**src/rtl/mips_data_bus_bridge.sv**
```systemverilog
// Bridge from the CPU data port to a wait-stated bus: registers each load/store,
// stalls the CPU through clk_enable until the access completes, and flags errors.
module mips_data_bus_bridge #(
    parameter int          TIMEOUT_CYCLES = 64,
    parameter logic [31:0] ERR_READDATA   = 32'h0000_0000
) (
    input  logic        clk_i,
    input  logic        rst_ni,
    input  logic [31:0] cpu_data_address_i,
    input  logic        cpu_data_write_i,
    input  logic        cpu_data_read_i,
    input  logic [31:0] cpu_data_writedata_i,
    output logic [31:0] cpu_data_readdata_o,
    output logic        cpu_clk_enable_o,
    output logic [31:0] mem_address_o,
    output logic        mem_read_o,
    output logic        mem_write_o,
    output logic [31:0] mem_writedata_o,
    input  logic        mem_waitrequest_i,
    input  logic [31:0] mem_readdata_i,
    input  logic        mem_readdatavalid_i,
    output logic        bus_error_o
);

    localparam int CW = $clog2(TIMEOUT_CYCLES + 1);

    typedef enum logic [1:0] {IDLE, CMD, RDWAIT, DONE} state_e;

    state_e          state_q, state_d;
    logic [31:0]     addr_q, addr_d;
    logic [31:0]     wdata_q, wdata_d;
    logic [31:0]     rdata_q, rdata_d;
    logic            is_rd_q, is_rd_d;
    logic            err_q, err_d;
    logic [CW-1:0]   cnt_q, cnt_d;
    logic            cpu_req;
    logic            last_cycle;

    assign cpu_req    = cpu_data_read_i | cpu_data_write_i;
    // Counter holds the number of busy cycles already spent; this is the final allowed one.
    assign last_cycle = (cnt_q == CW'(TIMEOUT_CYCLES - 1));

    always_comb begin
        state_d          = state_q;
        addr_d           = addr_q;
        wdata_d          = wdata_q;
        rdata_d          = rdata_q;
        is_rd_d          = is_rd_q;
        err_d            = err_q;
        cnt_d            = cnt_q;
        mem_read_o       = 1'b0;
        mem_write_o      = 1'b0;
        cpu_clk_enable_o = 1'b0;
        unique case (state_q)
            IDLE: begin
                cpu_clk_enable_o = !cpu_req;
                if (cpu_req) begin
                    addr_d  = cpu_data_address_i;
                    wdata_d = cpu_data_writedata_i;
                    is_rd_d = cpu_data_read_i;
                    cnt_d   = '0;
                    if (cpu_data_address_i[1:0] != 2'b00 || (cpu_data_read_i && cpu_data_write_i)) begin
                        err_d   = 1'b1;
                        rdata_d = ERR_READDATA;
                        state_d = DONE;
                    end else begin
                        state_d = CMD;
                    end
                end
            end
            CMD: begin
                mem_read_o  = is_rd_q;
                mem_write_o = !is_rd_q;
                cnt_d       = cnt_q + CW'(1);
                if (!mem_waitrequest_i) begin
                    if (!is_rd_q) begin
                        state_d = DONE;
                    end else if (mem_readdatavalid_i) begin
                        rdata_d = mem_readdata_i;
                        state_d = DONE;
                    end else begin
                        state_d = RDWAIT;
                    end
                end else if (last_cycle) begin
                    err_d   = 1'b1;
                    rdata_d = ERR_READDATA;
                    state_d = DONE;
                end
            end
            RDWAIT: begin
                cnt_d = cnt_q + CW'(1);
                if (mem_readdatavalid_i) begin
                    rdata_d = mem_readdata_i;
                    state_d = DONE;
                end else if (last_cycle) begin
                    err_d   = 1'b1;
                    rdata_d = ERR_READDATA;
                    state_d = DONE;
                end
            end
            DONE: begin
                // The request still visible here is the one just completed.
                cpu_clk_enable_o = 1'b1;
                state_d          = IDLE;
            end
            default: state_d = IDLE;
        endcase
    end

    always_ff @(posedge clk_i or negedge rst_ni) begin
        if (!rst_ni) begin
            state_q <= IDLE;
            addr_q  <= '0;
            wdata_q <= '0;
            rdata_q <= '0;
            is_rd_q <= 1'b0;
            err_q   <= 1'b0;
            cnt_q   <= '0;
        end else begin
            state_q <= state_d;
            addr_q  <= addr_d;
            wdata_q <= wdata_d;
            rdata_q <= rdata_d;
            is_rd_q <= is_rd_d;
            err_q   <= err_d;
            cnt_q   <= cnt_d;
        end
    end

    assign mem_address_o       = addr_q;
    assign mem_writedata_o     = wdata_q;
    assign cpu_data_readdata_o = rdata_q;
    assign bus_error_o         = err_q;

endmodule

```
**config.mk**
```make
export PLATFORM = asap7
export DESIGN_NAME = mips_data_bus_bridge
export DESIGN_NICKNAME = d
export VERILOG_FILES = /design/src/rtl/mips_data_bus_bridge.sv
export SDC_FILE = /design/constraint.sdc
export NUM_CORES = 1
export LEC_CHECK = 0
export ABC_AREA = 0
export BUFFER_PORTS_ARGS = -buffer_cell BUFx2_ASAP7_75t_R
export CORE_ASPECT_RATIO = 0.9
export CORE_UTILIZATION = 55
export CORNER = WC
export CTS_CLUSTER_DIAMETER = 25
export DETAILED_ROUTE_END_ITERATION = 10
export GPL_TIMING_DRIVEN = 0
export HOLD_SLACK_MARGIN = 6.0
export MAX_ROUTING_LAYER = M5
export PLACE_DENSITY = 0.85
export SLEW_MARGIN = 20
export SYNTH_ARGS = -nofsm -noshare
export SYNTH_HDL_FRONTEND = slang
export SYNTH_SLANG_ARGS = --single-unit
```
**constraint.sdc**
```tcl
# times in ps, capacitances in fF
create_clock -name clk_i -period 830 [get_ports clk_i]
set_input_delay 83 -clock clk_i [delete_from_list [all_inputs] [get_ports clk_i]]
set_output_delay 83 -clock clk_i [all_outputs]
set_load 1 [all_outputs]
```
**asap7_excerpts/config.mk**
```make
# From asap7/config.mk (excerpt)
# A value set with ?= is a default, which the design's own settings replace.
export DONT_USE_CELLS          = *x1p*_ASAP7* *xp*_ASAP7*
export DONT_USE_CELLS          += SDF* ICG*
export PLACE_DENSITY ?= 0.60
export MIN_ROUTING_LAYER       ?= M2
export MIN_CLK_ROUTING_LAYER   ?= M4
export MAX_ROUTING_LAYER       ?= M7
```
**asap7_excerpts/tech.lef**
```lef
# From asap7/lef/asap7_tech_1x_201209.lef (excerpt)
LAYER M2
  TYPE ROUTING ;
  DIRECTION HORIZONTAL ;
  WIDTH 0.018 ;
  PITCH 0.045 0.036 ;
END M2
LAYER M3
  TYPE ROUTING ;
  DIRECTION VERTICAL ;
  PITCH 0.036 ;
  WIDTH 0.018 ;
END M3
LAYER M4
  TYPE ROUTING ;
  DIRECTION HORIZONTAL ;
  PITCH 0.048 ;
  WIDTH 0.024 ;
END M4
LAYER M5
  TYPE ROUTING ;
  DIRECTION VERTICAL ;
  PITCH 0.048 ;
  WIDTH 0.024 ;
END M5
LAYER M6
  TYPE ROUTING ;
  DIRECTION HORIZONTAL ;
  PITCH 0.064 ;
  WIDTH 0.032 ;
END M6
LAYER M7
  TYPE ROUTING ;
  DIRECTION VERTICAL ;
  PITCH 0.064 ;
  WIDTH 0.032 ;
  TYPE ROUTING ;
  DIRECTION VERTICAL ;
END M7
# From asap7/lef/asap7sc7p5t_28_R_1x_220121a.lef (excerpt)
SITE asap7sc7p5t
  CLASS CORE ;
  SIZE 0.054 BY 0.270 ;
END asap7sc7p5t
```
**asap7_excerpts/setRC.tcl**
```tcl
# From asap7/setRC.tcl (excerpt)
# kohm/um and fF/um, for estimates until the routed wires are extracted.
set_layer_rc -layer M2 -resistance 4.62311E-02 -capacitance 1.84542E-01
set_layer_rc -layer M3 -resistance 3.63251E-02 -capacitance 1.53955E-01
set_layer_rc -layer M4 -resistance 2.03083E-02 -capacitance 1.89434E-01
set_layer_rc -layer M5 -resistance 1.93005E-02 -capacitance 1.71593E-01
set_layer_rc -layer M6 -resistance 1.18619E-02 -capacitance 1.76146E-01
set_layer_rc -layer M7 -resistance 1.25311E-02 -capacitance 1.47030E-01
set_wire_rc -signal -resistance 3.23151E-02 -capacitance 1.73323E-01
set_wire_rc -clock -resistance 5.13971E-02 -capacitance 1.44549E-01
```
**asap7_excerpts/cells.lib**
```liberty
/* Excerpt of the cell library that the flow read, with its values unchanged. It holds, for a
   selection of cell families, the type with the most total area after synthesis of the first run.
   Some cells of the worst setup path after synthesis of the first run are included. Some of that
   path's arcs have their delay table, with only the index points near the path's slews and loads.
   Of an arc's conditions, only those that set its delay on the path are kept. Units and nominal
   conditions, the same in each file, are given once. Everything else is left out. */
/* asap7/lib/NLDM/asap7sc7p5t_AO_RVT_SS_nldm_211120.lib.gz */
library (asap7sc7p5t_AO_RVT_SS_nldm_211120) {
  delay_model : table_lookup;
  capacitive_load_unit (1,ff);
  leakage_power_unit : "1pW";
  time_unit : "1ps";
  voltage_unit : "1V";
  nom_temperature : 100;
  nom_voltage : 0.63;
  operating_conditions (PVT_0P63V_100C) {
    process : 1;
    temperature : 100;
    voltage : 0.63;
  }
  lu_table_template (delay_template_7x7_x1) {
    variable_1 : input_net_transition;
    variable_2 : total_output_net_capacitance;
  }
  cell (AO21x1_ASAP7_75t_R) {
    area : 0.08748;
    leakage_power () {
      value : 1595.57;
    }
    pin (Y) {
      direction : output;
      function : "(A1 * A2) + (B)";
    }
    pin (A1) {
      direction : input;
      capacitance : 0.514506;
    }
    pin (A2) {
      direction : input;
      capacitance : 0.528252;
    }
    pin (B) {
      direction : input;
      capacitance : 0.529141;
    }
  }
  cell (AO21x2_ASAP7_75t_R) {
    area : 0.10206;
    pin (Y) {
      direction : output;
      function : "(A1 * A2) + (B)";
      timing () {
        related_pin : "A1";
        timing_sense : positive_unate;
        timing_type : combinational;
        cell_fall (delay_template_7x7_x1) {
          index_1 ("20, 40");
          index_2 ("1.44, 2.88, 5.76");
          values ( \
            "40.9949, 46.3296, 55.0408", \
            "47.3622, 52.8475, 61.3008" \
          );
        }
      }
    }
    pin (A1) {
      direction : input;
      capacitance : 0.514953;
    }
    pin (A2) {
      direction : input;
      capacitance : 0.529686;
    }
    pin (B) {
      direction : input;
      capacitance : 0.530288;
    }
  }
  cell (AO32x1_ASAP7_75t_R) {
    area : 0.11664;
    pin (Y) {
      direction : output;
      function : "(A1 * A2 * A3) + (B1 * B2)";
      timing () {
        related_pin : "B1";
        timing_sense : positive_unate;
        timing_type : combinational;
        when : "(A1 * A2 * !A3 * B2)";
        cell_fall (delay_template_7x7_x1) {
          index_1 ("5, 10, 20");
          index_2 ("0.72, 1.44");
          values ( \
            "42.4077, 47.6531", \
            "43.5939, 48.8593", \
            "46.2675, 51.5442" \
          );
        }
      }
    }
    pin (A1) {
      direction : input;
      capacitance : 0.466978;
    }
    pin (A2) {
      direction : input;
      capacitance : 0.382854;
    }
    pin (A3) {
      direction : input;
      capacitance : 0.431154;
    }
    pin (B1) {
      direction : input;
      capacitance : 0.415392;
    }
    pin (B2) {
      direction : input;
      capacitance : 0.373094;
    }
  }
}
/* asap7/lib/NLDM/asap7sc7p5t_INVBUF_RVT_SS_nldm_220122.lib.gz */
library (asap7sc7p5t_INVBUF_RVT_SS_nldm_211120) {
  lu_table_template (delay_template_7x7_x1) {
    variable_1 : input_net_transition;
    variable_2 : total_output_net_capacitance;
  }
  cell (BUFx3_ASAP7_75t_R) {
    area : 0.08748;
    pin (Y) {
      direction : output;
      function : "A";
      timing () {
        related_pin : "A";
        timing_sense : positive_unate;
        timing_type : combinational;
        cell_fall (delay_template_7x7_x1) {
          index_1 ("10, 20");
          index_2 ("1.44, 2.88");
          values ( \
            "26.432, 29.8185", \
            "30.0864, 33.4763" \
          );
        }
      }
    }
    pin (A) {
      direction : input;
      capacitance : 0.587707;
    }
  }
  cell (BUFx6f_ASAP7_75t_R) {
    area : 0.1458;
    pin (Y) {
      direction : output;
      function : "A";
      timing () {
        related_pin : "A";
        timing_sense : positive_unate;
        timing_type : combinational;
        cell_fall (delay_template_7x7_x1) {
          index_1 ("20, 40");
          index_2 ("2.88, 5.76");
          values ( \
            "28.8082, 32.1925", \
            "35.6888, 39.0962" \
          );
        }
      }
    }
    pin (A) {
      direction : input;
      capacitance : 1.11924;
    }
  }
  cell (INVx1_ASAP7_75t_R) {
    area : 0.04374;
    leakage_power () {
      value : 707.158;
    }
    pin (Y) {
      direction : output;
      function : "!A";
    }
    pin (A) {
      direction : input;
      capacitance : 0.578766;
    }
  }
}
/* asap7/lib/NLDM/asap7sc7p5t_SEQ_RVT_SS_nldm_220123.lib */
library (asap7sc7p5t_SEQ_RVT_SS_nldm_220123) {
  lu_table_template (delay_template_7x7) {
    variable_1 : input_net_transition;
    variable_2 : total_output_net_capacitance;
  }
  cell (DFFASRHQNx1_ASAP7_75t_R) {
    area : 0.37908;
    leakage_power () {
      value : 4004.39;
    }
    pin (QN) {
      direction : output;
      function : "IQN";
      timing () {
        related_pin : "CLK";
        timing_sense : non_unate;
        timing_type : rising_edge;
        cell_fall (delay_template_7x7) {
          index_1 ("5, 10");
          index_2 ("0.72, 1.44, 2.88, 5.76");
          values ( \
            "80.3453, 89.6984, 103.894, 124.444", \
            "82.1774, 91.5516, 105.75, 126.286" \
          );
        }
      }
    }
    pin (CLK) {
      direction : input;
      capacitance : 0.433982;
    }
    pin (D) {
      direction : input;
      capacitance : 0.527811;
    }
    pin (RESETN) {
      direction : input;
      capacitance : 0.704025;
    }
    pin (SETN) {
      direction : input;
      capacitance : 1.02641;
    }
    ff (IQN,IQNN) {
      clear : "!SETN";
      clocked_on : "CLK";
      next_state : "!D";
      preset : "!RESETN";
    }
  }
}
/* asap7/lib/NLDM/asap7sc7p5t_SIMPLE_RVT_SS_nldm_211120.lib.gz */
library (asap7sc7p5t_SIMPLE_RVT_SS_nldm_211120) {
  lu_table_template (delay_template_7x7_x1) {
    variable_1 : input_net_transition;
    variable_2 : total_output_net_capacitance;
  }
  cell (AND2x2_ASAP7_75t_R) {
    area : 0.08748;
    leakage_power () {
      value : 2258.46;
    }
    pin (Y) {
      direction : output;
      function : "(A * B)";
    }
    pin (A) {
      direction : input;
      capacitance : 0.447496;
    }
    pin (B) {
      direction : input;
      capacitance : 0.490388;
    }
  }
  cell (OR5x1_ASAP7_75t_R) {
    area : 0.11664;
    pin (Y) {
      direction : output;
      function : "(A) + (B) + (C) + (D) + (E)";
      timing () {
        related_pin : "E";
        timing_sense : positive_unate;
        timing_type : combinational;
        cell_fall (delay_template_7x7_x1) {
          index_1 ("20, 40, 80");
          index_2 ("0.72, 1.44, 2.88, 5.76");
          values ( \
            "73.7134, 80.7947, 91.9709, 110.042", \
            "76.7967, 83.8743, 95.0801, 113.129", \
            "81.9727, 89.0235, 100.183, 118.266" \
          );
        }
      }
    }
    pin (A) {
      direction : input;
      capacitance : 0.483058;
    }
    pin (B) {
      direction : input;
      capacitance : 0.434739;
    }
    pin (C) {
      direction : input;
      capacitance : 0.433194;
    }
    pin (D) {
      direction : input;
      capacitance : 0.434474;
    }
    pin (E) {
      direction : input;
      capacitance : 0.47167;
    }
  }
}
```
**Use of the excerpt's cells after synthesis of the first run**

Cells by type:

| cell | count | total area (um2) |
|---|---|---|
| DFFASRHQNx1 | 107 | 40.562 |
| AND2x2 | 70 | 6.124 |
| AO21x1 | 69 | 6.036 |
| INVx1 | 102 | 4.461 |
| AO32x1 | 32 | 3.732 |
| BUFx3 | 30 | 2.624 |
| BUFx6f | 3 | 0.437 |
| OR5x1 | 1 | 0.117 |
| AO21x2 | 1 | 0.102 |
| other types (19) | 64 | 6.094 |
| total | 479 | 70.290 |

**Slew, load and delay along the worst setup path after synthesis of the first run**

OpenSTA, ideal clock, no wires.

- Path kind: flip-flop to flip-flop
- Launch clock arrival: 0.0 ps

Arc by arc:

| cell | timing arc | edge in and out | input transition (ps) | fanout | load (fF) | cell delay (ps) | output arrival (ps) |
|---|---|---|---|---|---|---|---|
| DFFASRHQNx1 | CLK -> QN | rise -> fall | 0.0 | 3 | 1.49 | 88.3 | 88.3 |
| OR2x2 | A -> Y | fall -> fall | 45.4 | 4 | 2.38 | 48.8 | 137.1 |
| OR5x1 | E -> Y | fall -> fall | 22.7 | 3 | 2.40 | 88.6 | 225.7 |
| OR2x2 | B -> Y | fall -> fall | 44.2 | 4 | 2.04 | 48.3 | 274.0 |
| AO21x2 | A1 -> Y | fall -> fall | 21.0 | 5 | 4.18 | 50.6 | 324.6 |
| BUFx6f | A -> Y | fall -> fall | 31.3 | 10 | 4.15 | 34.2 | 358.8 |
| AO32x1 | B1 -> Y | fall -> fall | 14.8 | 1 | 0.59 | 43.9 | 402.7 |
| BUFx3 | A -> Y | fall -> fall | 17.4 | 1 | 0.52 | 27.0 | 429.6 |

- Arrival: 429.6 ps
- Required time: 819.1 ps
- Setup slack: 389.4 ps

==> metrics.cfg, run 1 <==
[final_layout]
fin_util_pct = 75.7
multi_input_area_um2 = 20.4
diodes = 0
drive_gt1_share_pct = 44.6
register_area_um2 = 40.6
syn2layout_area_growth_pct = 34.7
final_nets = 904
fill_cells = 615

[power_and_ir_drop]
power.density_mw_per_mm2 = 6130
power_switching_uw = 198
sequentialPowerShare_pct = 36.1
combPwrFrac_pct = 52.7
p_leak_nw = 969
ir_drop_v = 0.00181
clkPwrFrac_pct = 11.2
cell_internal_pwr_uw = 382
netSwitchingFraction_pct = 34.1

[yosys]
synth_area_leaders = DFFASRHQNx1, AND2x2, AO21x1, INVx1, AO32x1
async_reset_ff_share_pct = 100
synth_top_cell_by_area = DFFASRHQNx1
postSynthCellCount = 479
synth_comb_area_leader = compound AO/OA/AOI/OAI gates
syn_avg_cell_area_um2 = 0.147
synth_seq_cells = 107
yosysTopAreaCellShare_pct = 57.7
synth_compound_area_share_pct = 16.7
seq_area_frac_synth_pct = 57.7
synth.most_common_cell = DFFASRHQNx1
synth_area_um2 = 70.3
ys_top_cells_by_count = DFFASRHQNx1, INVx1, AND2x2
yosys.area_share.simple_pct = 11.5
ys_types = 28
yosysWarnings = 1
synthFlopType = DFFASRHQNx1
synth_xor_area_share_pct = 0.685
synth-adder-area-share_pct = 0.187

[detailed_routing]
wl_um = 1480
vias = 5273
viasPerCell = 5.96
drt_iter0_markers = 113
dr_wl_m4_um = 228
dr.pass1.iters = 4
ant_nets = 0
m2_length_um = 507
wl_m3_um = 644
wl_per_cell_um = 1.67
drcViolationCount = 0

[clock_network]
cts.path.max_buffers = 2
root_buffer = BUFx4
path_clk_slew_ps = 43
clock_sinks = 107
cts_made_buffers = 9
cts_tree = built
cts_setup_buffers = 0
postCtsHoldBufs = 3
postCtsResizedCells = 0
clock_latency_ps = 96
htree_num_levels = 3

[flow_run]
maxCapViolCount = 0

[sta]
worstMarginPinSlew_ps = 79.5
hold_viol_final = 0
fin_crit_ps = 492
setup_violations = 0
maxSlewHeadroom_pct = 75.2
finalClockSkew_ps = 6.25
clock.fmax_mhz = 2030
fin_setup_tns_ps = 0
period_share_pct = 59.2
finalMaxSlewViolations = 0
rsz0062_at_grt = no

[floorplanning]
die_h_um = 12.7
die_w_um = 13.9
die_area_um2 = 177
num_rows = 39
start_util_pct = 56.2
io-pin-count = 202
core_um2 = 125

[global_routing]
grt_remaining_overflow = 0
grt_pass1_vias = 5148
grt_pass1_wl_um = 2420
groute.usage.overall_pct = 13.7
grt_max_degree = 45

[setup_path]
critical_path.endpoint = cpu_clk_enable_o
setup.worst_path.end_class = output pin
critPathMaxFanout = 10
r2r_cells = 7
worst_ep_required_time_ps = 747
cp-start-kind = register
rrSetupSlack_ps = 359
cp.arrival_ps = 409
r2r-end = cpu_data_readdata_o[11]$_DFFE_PN0P_
rr_startpoint = cnt_q[0]$_DFFE_PN0P_
crit_type = register to output pin
startpoint = state_q[1]$_DFFE_PN0P_

[min_path]
hp-class = input pin to register
holdCritStartpoint = cpu_data_read_i

[placed_design]
dp_hpwl_um = 1190
numPortBuffers = 201
gp_congestion = 0.620

[run_status]
status = finished, final reports clean

logic make-up (layout without fill, tap and decap cells):
family | Yosys count | in the layout
xor+xnor | 3 | 3
fa+ha+maj | 1 | 1
buf+inv | 159 | 381
flops | 107 | 107
compound gates | 116 | 116
simple gates | 92 | 92
other cells | 1 | 107
through the flow:
stage	cell area, um2	hold WS [ps]	total power [mW]	std cells	worst slack, ps
after global routing	94.7	13.7	0.605	885	322
after floorplan	74.9	54.8	0.427	585	389
after CTS	94.7	16.4	0.584	885	335
final	94.7	19.0	0.581	885	338
after global placement	91.9	82.0	0.514	864	373
after detailed placement	92.7	81.6	0.520	866	366
critical path, cell delays in order, from the launching register on:
cell and delay (ps):
DFFASRHQNx1 92, BUFx2 54, XOR2x2 74, NOR2x1 46
BUFx2 45
registers in the layout, indices dropped and copies added, names as in the netlist:
| signal | count |
|---|---|
| cpu_data_readdata_o | 32 |
| mem_address_o | 32 |
| mem_writedata_o | 32 |
| cnt_q | 7 |
| state_q | 2 |
| bus_error_o | 1 |
| is_rd_q | 1 |
worst min path at each step:
stage | cells after the start | end
5_1_grt | 2 | is_rd_q$_DFFE_PN0P_
6_report | 2 | is_rd_q$_DFFE_PN0P_
4_1_cts | 2 | is_rd_q$_DFFE_PN0P_
2_1_floorplan | 0 | bus_error_o$_DFFE_PN0P_
3_5_place_dp | 1 | bus_error_o$_DFFE_PN0P_
3_3_place_gp | 1 | bus_error_o$_DFFE_PN0P_
routing by layer:
| metal | global-route usage (%) | vias to the layer above | part of all wire, % |
|---|---|---|---|
| M7 | - | - | 0 |
| M6 | - | 0 | 0 |
| M5 | 4.94 | 0 | 6.8 |
| M4 | 5.60 | 110 | 15 |
| M3 | 18.9 | 420 | 43 |
| M2 | 23.1 | 2722 | 34 |
| M1 | - | 2021 | - |
power by group through the flow:
| stage | combinational (mW) | clock, mW | sequential [mW] |
|---|---|---|---|
| detailed placement | 0.306 | 0 | 0.213 |
| global placement | 0.301 | 0 | 0.213 |
| CTS | 0.308 | 0.0658 | 0.210 |
| global route | 0.324 | 0.0695 | 0.212 |
| floorplan | 0.216 | 0 | 0.211 |
| finish | 0.306 | 0.0650 | 0.209 |
cell usage in the layout, fill, tap and decap left out, drive strengths merged:
cell,n
AO22,2
AO21,70
OR4,1
XOR2,2
BUF,276
AOI22,1
AO32,32
OAI21,4
AOI221,1
OAI22,1
OR5,1
AOI21,3
DFFASRHQN,107
AND3,5
OR3,2
XNOR2,1
AO221,1
AND2,70
OA211,1
TIEHI,107
MAJ,1
OR2,5
INV,105
NOR2,4
NAND2,4
final cells by class:
type                            instances  share of cell area (%)
Buffer                                 57                    5.08
Inverter                              102                    4.71
Multi-Input combinational cell        212                    21.6
Tie cell                              107                    4.94
Tap cell                               78                    2.40
Clock buffer                           13                    1.63
Clock inverter                          3                   0.246
Sequential cell                       107                    42.8
Timing Repair Buffer                  206                    16.6
No activity file was read; power rests on OpenSTA's default activity.
==> run 2: changes to the inputs <==
--- a/config.mk
+++ b/config.mk
@@ -8,14 +8,14 @@
 export ABC_AREA = 0
 export BUFFER_PORTS_ARGS = -buffer_cell BUFx2_ASAP7_75t_R
 export CORE_ASPECT_RATIO = 0.9
-export CORE_UTILIZATION = 55
+export CORE_UTILIZATION = 46
 export CORNER = WC
 export CTS_CLUSTER_DIAMETER = 25
 export DETAILED_ROUTE_END_ITERATION = 10
 export GPL_TIMING_DRIVEN = 0
 export HOLD_SLACK_MARGIN = 6.0
 export MAX_ROUTING_LAYER = M5
-export PLACE_DENSITY = 0.85
+export PLACE_DENSITY = 0.76
 export SLEW_MARGIN = 20
 export SYNTH_ARGS = -nofsm -noshare
 export SYNTH_HDL_FRONTEND = slang
==> constraint.sdc (replaced) <==
# times in ps, capacitances in fF
create_clock -name clk_i -period 450 [get_ports clk_i]
set_input_delay 45 -clock clk_i [delete_from_list [all_inputs] [get_ports clk_i]]
set_output_delay 45 -clock clk_i [all_outputs]
set_load 1 [all_outputs]
==> metrics.cfg, run 2 (synthesis gave the netlist of run 1 again) <==
[run_status]
status = finished, final reports clean

[clock_network]
clock_sinks = 107
root_buffer = BUFx4
clock_latency_ps = 97
cts_made_buffers = 9
cts_tree = built
htree_num_levels = 3
path_clk_slew_ps = 46
cts.path.max_buffers = 2

[detailed_routing]
vias = 5762
drcViolationCount = 0
wl_um = 1650
dr.pass1.iters = 4
drt_iter0_markers = 144
wl_per_cell_um = 1.65
ant_nets = 0
viasPerCell = 5.77

[sta]
clock.fmax_mhz = 2310
finalMaxSlewViolations = 0
worstMarginPinSlew_ps = 220
maxSlewHeadroom_pct = 31.2
rsz0062_at_grt = no
finalClockSkew_ps = 7.48
fin_crit_ps = 432
period_share_pct = 96.0
hold_viol_final = 0
setup_violations = 0

[final_layout]
final_cell_mix = BUFx2, DFFASRHQNx1, TIEHIx1
final_nets = 1010
fill_cells = 726
mostFrequentLayoutCell = BUFx2
syn2layout_area_growth_pct = 46.0
diodes = 0
fin_util_pct = 68.2
drive_gt1_share_pct = 51.3
fin_cells = 999

[floorplanning]
die_area_um2 = 206
io-pin-count = 202
num_rows = 43
die_w_um = 15.0
core_um2 = 150
start_util_pct = 46.7
die_h_um = 13.7

[setup_path]
setup.worst_path.end_class = register
crit_type = register to register
cp.arrival_ps = 524
cp-start-kind = register
critPathMaxFanout = 10
worst_ep_required_time_ps = 542

[global_routing]
grt_pass1_vias = 5728
grt_remaining_overflow = 0
grt_pass1_wl_um = 2690
grt_max_degree = 40
groute.usage.overall_pct = 12.9

[min_path]
hp-class = input pin to register

[power_and_ir_drop]
ir_drop_v = 0.00424
p_leak_nw = 1070
power_mw = 1.10
power.density_mw_per_mm2 = 10700

[placed_design]
dp_cells = 874
dp_hpwl_um = 1230
numPortBuffers = 201
gp_congestion = 0.646

[flow_run]
maxCapViolCount = 0

## run 2: changes by cell type in the layout (fill, tap and decap cells not counted)
cell	delta
BUFx2	+104
INVx5	+3
BUFx3	+2
INVx3	-2
BUFx16f	+1
BUFx24	-1
BUFx8	-1
INVx1	-1
INVx2	+1
NOR2x1	-1
NOR2x2	+1
## run 2: per-stage QoR
| step | setup TNS [ps] | hold WS, ps | setup WS (ps) | instance area (um2) |
|---|---|---|---|---|
| floorplan | 0 | 16.8 | 9.44 | 74.9 |
| global placement | -213 | 81.8 | -8.38 | 92.1 |
| detailed placement | -320 | 54.0 | -12.6 | 92.8 |
| CTS | 0 | 10.3 | 1.54 | 102 |
| global route | 0 | 8.26 | 2.64 | 103 |
| finish | 0 | 14.8 | 18.0 | 103 |
## run 2: routing by layer
layer  wire, um  GRT usage (%)  vias up
M4          222           4.40      105
M7            0              -        -
M2          586           22.1     2986
M5           77           3.70        0
M6            0              -        0
M1            -              -     2233
M3          765           18.8      438
## run 2: power breakdown
| group | internal, mW | switching [mW] | leakage, nW |
|---|---|---|---|
| Combinational | 0.314 | 0.275 | 803 |
| Clock | 0.0476 | 0.0717 | 30.1 |
| Sequential | 0.354 | 0.0321 | 236 |
## run 2: final cells by class
cell class              instances  area (um2)  area share, %
multi-input cells             212        20.5           19.9
clock inverters                 4       0.394          0.384
plain buffers                  57        4.84           4.72
flip-flops and latches        107        40.6           39.5
well taps                      86        2.51           2.44
repair buffers                312        23.3           22.7
inverters                     102        4.48           4.36
tie cells                     107        4.68           4.56
clock buffers                  12        1.37           1.34
## run 2: worst paths after layout
kind                                      startpoint                             endpoint  slack, ps  depth (start not counted)
worst max-delay path            cnt_q[0]$_DFFE_PN0P_  cpu_data_readdata_o[21]$_DFFE_PN0P_         18                          7
worst min-delay path             mem_readdatavalid_i               state_q[0]$_DFFE_PN0P_         15                          4
worst max register to register  cnt_q[0]$_DFFE_PN0P_  cpu_data_readdata_o[21]$_DFFE_PN0P_         18                          7
worst min register to register  cnt_q[5]$_DFFE_PN0P_                 cnt_q[5]$_DFFE_PN0P_         84                          1
max in group asynchronous                     rst_ni      mem_writedata_o[10]$_DFFE_PN0P_        311                          5
min in group asynchronous                     rst_ni  cpu_data_readdata_o[24]$_DFFE_PN0P_         25                          5
## run 2: what timing repair did
item	4_1_cts	5_1_grt
cloned	0	0
pin swaps	1	3
setup buffers	3	2
endpoints found under the hold margin	205	0
endpoints found under the setup margin	32	27
hold buffers	104	0
resized for setup	2	2
## run 2: worst max-delay path, stage by stage (launching register included)
cell	delay [ps]
DFFASRHQNx1	101
OR2x2	44
OR5x1	70
OR2x2	46
AO21x2	51
BUFx6f	37
AO32x1	48
BUFx3	28
==> run 3: changes to the inputs <==
--- a/config.mk
+++ b/config.mk
@@ -12,7 +12,6 @@
 export CORNER = WC
 export CTS_CLUSTER_DIAMETER = 25
 export DETAILED_ROUTE_END_ITERATION = 10
-export GPL_TIMING_DRIVEN = 0
 export HOLD_SLACK_MARGIN = 6.0
 export MAX_ROUTING_LAYER = M5
 export PLACE_DENSITY = 0.76
==> metrics.cfg, run 3 (synthesis gave the netlist of run 1 again) <==
[placed_design]
pre_cts_ws_ps = 13.9
dp_cells = 829
dpl_cell_area_um2 = 88.6
gp_congestion = 0.652
numPortBuffers = 201
dp_hpwl_um = 1140

[floorplanning]
core_um2 = 150
die_h_um = 13.7
die_w_um = 15.0
start_util_pct = 46.7
num_rows = 43
die_area_um2 = 206
io-pin-count = 202

[sta]
fin_setup_tns_ps = 0
postLayoutSetupSlackWorst_ps = 18.3
finalMaxSlewViolations = 0
clock.fmax_mhz = 2320
hold_viol_final = 0
finalClockSkew_ps = 7.06
maxSlewHeadroom_pct = 28.3
fin_crit_ps = 432
period_share_pct = 95.9
hold_slack_ps = 18.7
setup_violations = 0
worstMarginPinSlew_ps = 229

[setup_path]
crit_top_cell = BUFx3
path_cells = BUFx3, XOR2x2, NOR2x1, BUFx3, BUFx2
cpLargestDelayFamily = buffers and inverters
cp-start-kind = register
cp.arrival_ps = 387
crit_type = register to output pin
worst-path-buf-inv = 3
setup.worst_path.end_class = output pin
critPathMaxFanout = 5
worst_ep_required_time_ps = 405
slowest_stage = DFFASRHQNx1
cpPeakStageDelay_ps = 107

[detailed_routing]
wl_um = 1700
drcViolationCount = 0
viasPerCell = 6.07
wl_per_cell_um = 1.73
dr.pass1.iters = 4
drt_iter0_markers = 217
vias = 5964
ant_nets = 0

[run_status]
status = finished, final reports clean

[final_layout]
fin_util_pct = 66.8
drive_gt1_share_pct = 50.2
syn2layout_area_growth_pct = 42.9
stdcell_area_um2 = 100
final_cell_mix = BUFx2, DFFASRHQNx1, TIEHIx1
fin_cells = 983
final_nets = 994
diodes = 0
mostFrequentLayoutCell = BUFx2

[power_and_ir_drop]
clkPwrFrac_pct = 11.6
power_mw = 1.03
ir_drop_v = 0.00393
netSwitchingFraction_pct = 35.3
power_switching_uw = 365
p_leak_nw = 990
sequentialPowerShare_pct = 37.4
cell_internal_pwr_uw = 667
combPwrFrac_pct = 51.0
power.density_mw_per_mm2 = 10300

[clock_network]
htree_num_levels = 3
cts_tree = built
root_buffer = BUFx4
cts_made_buffers = 9
clock_latency_ps = 96
path_clk_slew_ps = 42
cts.path.max_buffers = 2
clock_sinks = 107

[global_routing]
grt_pass1_vias = 5633
grt_pass1_wl_um = 2680
groute.usage.overall_pct = 12.9
grt_remaining_overflow = 0
grt_max_degree = 59

[min_path]
hp-class = input pin to register

[flow_run]
maxCapViolCount = 0

==> run 3: area by class of cell <==
type | count | area, um2
Fill cell | 711 | 50.0
Sequential cell | 107 | 40.6
Tap cell | 86 | 2.51
Tie cell | 107 | 4.68
Multi-Input combinational cell | 213 | 20.5
Clock inverter | 3 | 0.233
Clock buffer | 13 | 1.55
Inverter | 102 | 4.46
Timing Repair Buffer | 352 | 26.0
==> run 3: worst register-to-register path, stage delays in order (launching register included) <==
cell	delay, ps
DFFASRHQNx1	107
BUFx3	42
INVx1	17
BUFx2	37
NOR2x1	27
AOI221x1	38
AO21x2	66
AO32x1	59
==> run 3: path summary, 6_finish.rpt <==
kind,from,endpoint,slack (ps),cells after the start
min in group asynchronous,rst_ni,cpu_data_readdata_o[17]$_DFFE_PN0P_,30,3
hold reg to reg,bus_error_o$_DFFE_PN0P_,bus_error_o$_DFFE_PN0P_,82,1
setup reg to reg,state_q[0]$_DFFE_PN0P_,cpu_data_readdata_o[26]$_DFFE_PN0P_,29,7
setup / recovery,state_q[0]$_DFFE_PN0P_,cpu_clk_enable_o,18,5
hold / removal,mem_readdatavalid_i,state_q[0]$_DFFE_PN0P_,19,4
max in group asynchronous,rst_ni,cpu_data_readdata_o[11]$_DFFE_PN0P_,270,4
==> run 3: power by group through the flow <==
| stage | combinational, mW | sequential (mW) | clock (mW) |
|---|---|---|---|
| detailed placement | 0.493 | 0.396 | 0 |
| finish | 0.527 | 0.386 | 0.120 |
| CTS | 0.518 | 0.387 | 0.122 |
| global route | 0.555 | 0.391 | 0.129 |
| global placement | 0.486 | 0.394 | 0 |
| floorplan | 0.398 | 0.388 | 0 |
==> run 3: what timing repair did <==
item / in CTS / in global routing
hold buffers: 132 / 1
cloned: 0 / 1
hold endpoints to repair: 153 / 3
endpoints found under the setup margin: 1 / 33
resized for setup: 0 / 3
setup buffers: 3 / 1
pin swaps: 1 / 2
==> run 3: metal layers <==
layer  routed length (um)  vias up  GRT usage (%)
M1                      -     2203              -
M2                    598     3112           23.5
M3                    771      537           17.9
M4                    245      112           4.22
M5                     87        0           3.68
M6                      0        0              -
M7                      0        -              -
